[config.mk]
export PLATFORM = ihp-sg13g2
export DESIGN_NAME = instruction_fetch_unit
export DESIGN_NICKNAME = d
export VERILOG_FILES = /design/src/rtl/instruction_fetch_unit.sv
export SDC_FILE = /design/constraint.sdc
export NUM_CORES = 1
export LEC_CHECK = 0
export ABC_AREA = 0
export BUFFER_PORTS_ARGS = -buffer_cell sg13g2_buf_4
export CAP_MARGIN = 15
export CORE_ASPECT_RATIO = 0.75
export CORE_MARGIN = 20
export CORE_UTILIZATION = 30
export DETAILED_ROUTE_END_ITERATION = 8
export PLACE_DENSITY_LB_ADDON = 0.2
export SYNTH_ARGS = -nofsm -noshare
export SYNTH_HDL_FRONTEND = slang
export SYNTH_SLANG_ARGS = --single-unit
[constraint.sdc]
create_clock -name clk -period 2.05 [get_ports clk]
set_input_delay 0.3075 -clock clk [delete_from_list [all_inputs] [get_ports clk]]
set_output_delay 0.3075 -clock clk [all_outputs]
set_load 0.01 [all_outputs]
[src/rtl/instruction_fetch_unit.sv]
// instruction_fetch_unit: owns the pc, fetches from combinational imem and queues {pc, instr} for decode
// Ports: clk, reset (sync, active-high); imem_addr/imem_instr memory side;
//   redirect_valid/redirect_pc/halt control; out_valid/out_ready/out_instr/out_pc decode side.
// Optional FETCH_PERF_CNT_EN adds fetch_count/flush_count outputs.
module instruction_fetch_unit #(
  parameter logic [31:0] RESET_PC = 32'h0000_0000,
  parameter int unsigned PC_STEP  = 4,
  parameter int unsigned DEPTH    = 2
) (
  input  logic        clk,
  input  logic        reset,
  output logic [31:0] imem_addr,
  input  logic [31:0] imem_instr,
  input  logic        redirect_valid,
  input  logic [31:0] redirect_pc,
  input  logic        halt,
  output logic        out_valid,
  input  logic        out_ready,
  output logic [31:0] out_instr,
  output logic [31:0] out_pc
`ifdef FETCH_PERF_CNT_EN
  ,
  output logic [31:0] fetch_count,
  output logic [31:0] flush_count
`endif
);
  localparam int AW = $clog2(DEPTH);
  localparam logic [AW:0] FULL = DEPTH[AW:0];
  logic [31:0] r_pc;
  logic [31:0] r_q_pc [DEPTH];
  logic [31:0] r_q_instr [DEPTH];
  logic [AW-1:0] r_wptr, r_rptr;
  logic [AW:0] r_count;
  logic w_pop, w_push;
  always_comb begin
    out_valid = !reset && r_count != '0;
    out_pc = out_valid ? r_q_pc[r_rptr] : '0;
    out_instr = out_valid ? r_q_instr[r_rptr] : '0;
    imem_addr = reset ? RESET_PC : r_pc;
    w_pop = out_valid && out_ready;
    // a full queue can still accept a fetch when the head leaves the same cycle
    w_push = !reset && !redirect_valid && !halt && (r_count < FULL || w_pop);
  end
  always_ff @(posedge clk) begin
    if (reset) begin
      r_pc <= RESET_PC;
      r_wptr <= '0;
      r_rptr <= '0;
      r_count <= '0;
    end else if (redirect_valid) begin
      r_pc <= {redirect_pc[31:2], 2'b00};
      r_wptr <= '0;
      r_rptr <= '0;
      r_count <= '0;
    end else begin
      if (w_push) begin
        r_q_pc[r_wptr] <= r_pc;
        r_q_instr[r_wptr] <= imem_instr;
        r_wptr <= r_wptr + 1'b1;
        r_pc <= r_pc + PC_STEP;
      end
      if (w_pop) r_rptr <= r_rptr + 1'b1;
      r_count <= r_count + {{AW{1'b0}}, w_push} - {{AW{1'b0}}, w_pop};
    end
  end
`ifdef FETCH_PERF_CNT_EN
  always_ff @(posedge clk) begin
    if (reset) begin
      fetch_count <= '0;
      flush_count <= '0;
    end else begin
      if (w_push) fetch_count <= fetch_count + 32'd1;
      if (redirect_valid && r_count != '0) flush_count <= flush_count + 32'd1;
    end
  end
`endif
endmodule
* Word-level counts from Yosys, hierarchy flattened *
Memory sizes are Yosys's and may differ from the RTL's. A register that Yosys moved wholly into a read port is not among the register bits.
Index checks and enable logic that the tools add are counted.

word-level totals
  register bits = 36
  bits in latches = 0
  RAM bits = 128
  bits in read-only memories = 0
  output and inout bits = 97
  logic and storage cells = 38
  memories = 2

cells by class
  $add $sub $neg = 5
  $mul = 0
  divide/modulo/power cells = 0
  $lt $le $gt $ge = 1
  eq/ne operators = 0
  shifts and indexed selects = 0
  muxes and demuxes = 13
  bitwise logic cells = 0
  reductions and logical operators = 12

memories
  name       depth  bits a word  read ports  clocked after Yosys merged registers in  write ports  RTL line  source
  r_q_instr  2      32           1           1                                        1            31        logic [31:0] r_q_instr [DEPTH];
  r_q_pc     2      32           1           1                                        1            30        logic [31:0] r_q_pc [DEPTH];

operator list
  operator                                                          number
  32-bit 2-to-1 mux                                                 5
  32-bit by 3-bit adder with 32-bit output (second input constant)  1
  1-bit 2-to-1 mux                                                  8
  1-bit logical AND                                                 5
  2-bit nonzero test                                                2
  1-bit zero test                                                   3
  1-bit adder (second input constant)                               2
  2-bit by 1-bit adder with 2-bit output                            1
  2-bit less-than comparator (second input constant)                1
  2-bit OR reduction                                                1
  2-bit by 1-bit subtractor with 2-bit output                       1
  1-bit logical OR                                                  1

* Logic depth before layout (Yosys ltp) *
  depth after elaboration = 9
  depth in mapped cells = 10
  mapped depth without buffers = 6

* Least setup slack after synthesis *
No wires, ideal clock.

  path type = input to register
  start = input port halt
  end = memory r_q_pc[0][18]
  setup time = 0.123 ns
  data arrival time = 1.177 ns
  required time = 1.927 ns
  setup slack = 0.750 ns
  stages = 8
  buffers on the path = 4
  cells stage by stage = buf_2 inv_1 nand3_1 buf_4 nor2_1 buf_4 buf_4 mux2_2

on the way
  word-level cells in the longest chain between the ends = 7

ends and longest elaborated chain
  element                                 RTL line  source
  start, declared                         16        input logic halt,
  1-bit zero test                         42        w_push = !reset && !redirect_valid && !halt && (r_count < FULL || w_pop);
  1-bit logical AND (2 in a row)          42
  1-bit 2-to-1 mux                        56        if (w_push) begin
  1-bit 2-to-1 mux                        50        end else if (redirect_valid) begin
  1-bit 2-to-1 mux                        45        if (reset) begin
  1-bit 2-to-1 mux (implied by the code)  57        r_q_pc[r_wptr] <= r_pc;
  end, declared                           30

No other way between the ends.

==> flow_summary.json <==
{
  "outcome": "finished with violations",
  "violations": "max-fanout violations",
  "r2r_start": "r_pc[17]",
  "syn_to_final_growth_pct": 31.7,
  "grt_max_degree": 17,
  "min_period_over_period_pct": 88.5,
  "path_class": "reg2out",
  "syn_inst": 818,
  "grt.total_usage_pct": 6.21,
  "worst-slew-pin-transition_ns": 0.369,
  "first_global_vias": 6813,
  "num_antenna_cells": 0,
  "drcViolationCount": 0,
  "dieArea_mm2": 0.0697,
  "slew_violations": 0,
  "min_period_ns": 1.81,
  "hold_slack_ns": 0.0940,
  "avgSynthCellArea_um2": 18.4,
  "ys_ff_latch": 159,
  "setup_viol": 0,
  "insertion_delay_ns": 0.37,
  "p_leak_nw": 1940,
  "ctsHtreeMaxLevel": 5,
  "io_buffers": 159,
  "route.vias.total": 6225,
  "dr.pass1.iters": 4,
  "core_mm2": 0.0487,
  "antenna_found_initial": 0,
  "finalWirelength_um": 32800,
  "fin_setup_tns_ns": 0,
  "overflow": 0,
  "stdcell_count": 1193,
  "skew_ns": 0.00558,
  "cts_buffer_depth": 3,
  "grt_pass1_wl_um": 49300,
  "clock_sinks": 159,
  "final-hold-violation-count": 0,
  "die-height_um": 234,
  "vdd_drop_max_v": 0.00736,
  "num_rows": 50,
  "worstSetupStartpointType": "register",
  "fp.dieW_um": 298,
  "drive_gt1_share_pct": 19.2,
  "relSlewSlack_pct": 85.3,
  "via_per_inst": 5.22,
  "rsz0062_at_grt": "false",
  "cts_tree": "done",
  "ys_warn_count": 1,
  "place.detailed.hpwl_um": 26100,
  "path_clk_slew_ns": 0.03,
  "synth.distinct_cells": 34,
  "post-cts-setup-buffer-count": 0,
  "hold_buffers": 0,
  "final_nets": 1263,
  "cp.required_ns": 1.74,
  "io_pins": 166,
  "synth_top_cell_by_area": "dfrbpq_1",
  "setup.worst_path.end": "out_pc[26]",
  "drv_fanout": 1,
  "crit_path_end_kind": "output pin",
  "nWellTaps": 0,
  "drv_cap": 0,
  "syn-cell-area_mm2": 0.0150,
  "max_freq_mhz": 551,
  "drt_iter0_drc": 195,
  "cts_resized": 0,
  "rr_worst_depth": 5,
  "hold_path_class": "in2reg",
  "synth.top_cell.area_share_pct": 51.9,
  "total_power_mw": 9.10,
  "initial_core_util_pct": 30.8,
  "ctsRootBufferMaster": "buf_8",
  "r2r_setup_slack_ns": 0.49,
  "crit_arrival_ns": 1.51,
  "synth_area_leaders": "dfrbpq_1, mux2_1, nor2b_1, a21oi_1, nor2_1",
  "numCtsBuffers": 49,
  "dp.cells": 1143,
  "power_density_mw_per_mm2": 460,
  "ant_nets": 0,
  "synth-main-ff-cell": "dfrbpq_1",
  "gp_congestion": 0.533,
  "drt-wirelength-per-cell_um": 27.5,
  "ys_seq_area_share_pct": 51.9,
  "r2r-end": "r_pc[25]",
  "postLayoutCoreUtil_pct": 40.6,
  "worst-path-max-fanout": 8
}
## how the worst min path moves through the flow
| stage | start | end | slack (ns) | depth (start not counted) |
|---|---|---|---|---|
| after global routing | redirect_pc[31] | r_pc[31] | 0.07 | 3 |
| after CTS | reset | r_pc[14] | 0.07 | 2 |
| after global placement | r_q_pc[1][27] | r_q_pc[1][27] | 0.27 | 2 |
| after detailed placement | r_q_pc[1][27] | r_q_pc[1][27] | 0.28 | 2 |
| after floorplan | r_q_pc[1][14] | r_q_pc[1][14] | 0.26 | 2 |
| final | reset | r_pc[14] | 0.09 | 2 |
## placed cells by master (no fill, tap or decap), types with 11 or more instances in the layout
| cell type | instances |
|---|---|
| nor2_1 | 82 |
| buf_2 | 11 |
| nor4_1 | 13 |
| mux2_1 | 121 |
| buf_8 | 34 |
| tiehi | 159 |
| nand4_1 | 12 |
| buf_1 | 75 |
| nand3_1 | 21 |
| dfrbpq_1 | 159 |
| xnor2_1 | 11 |
| o21ai_1 | 22 |
| nand2_1 | 47 |
| a21oi_1 | 84 |
| inv_1 | 13 |
| nor3_1 | 11 |
| nor2b_1 | 93 |
| buf_16 | 16 |
| buf_4 | 160 |
## logic make-up (layout without fill, tap and decap cells)
group                  count (synthesis)  after routing  share of synthesized area [%]
AO/OA/AOI/OAI                        115            115                           7.10
XOR/XNOR                              18             18                           1.74
buffers and inverters                 95            309                           6.48
flip-flops                           159            159                           51.9
multiplexers                         124            124                           15.0
other                                  2            163                         0.0967
AND/OR/NAND/NOR                      305            305                           17.7
## critical path: stages, from the launching register on
cell and delay [ns]:
dfrbpq_1 0.29, buf_2 0.18, buf_1 0.18, buf_1 0.20, a21oi_1 0.10, nor2_1 0.08, buf_4 0.11
## metal layers
metal | track usage [%] | vias up | wire length [µm] | share of wire [%]
Metal5 | 0 | - | 1 | 0.0030
Metal4 | 0 | 2 | 249 | 0.76
Metal3 | 11.7 | 54 | 16800 | 51
Metal2 | 13.2 | 2680 | 15800 | 48
Metal1 | - | 3489 | - | -
## state kept, by name, summed over array words and instances (netlist names), named ones only
name,cells
r_count,2
r_pc,30
r_q_instr,64
r_q_pc,60
r_rptr,1
r_wptr,1
## cells in the mapped netlist (9+ instances only)
library cell	number
mux2_1	121
nand4_1	12
nand3_1	21
buf_4	20
inv_1	12
xnor2_1	11
nor4_1	13
a21oi_1	84
o21ai_1	22
nand2_1	47
buf_1	47
dfrbpq_1	159
nor3_1	11
nor2b_1	93
buf_8	9
nor2_1	82
## where the power goes
| group | internal, mW | switching [mW] |
|---|---|---|
| Combinational | 0.465 | 0.308 |
| Sequential | 4.78 | 0.167 |
| Clock | 2.31 | 1.06 |
| Total | 7.56 | 1.53 |
## through the flow
step                      cell area (µm²)  setup slack (ns)
after floorplan                     16200             0.750
after global placement              18300             0.216
after detailed placement            18300             0.212
after CTS                           19800             0.149
after global routing                19800            0.0329
final                               19800             0.235
## area by class of cell
cell class              instances  area (µm²)
repair buffers                247        2990
tie cells                     163        1180
clock buffers                  49        1500
multi-input cells             562        6240
fillers                      2995       28900
clock inverters                 1        5.44
flip-flops and latches        159        7790
inverters                      12        65.3
Note: power is estimated with default switching activity, not from simulation.
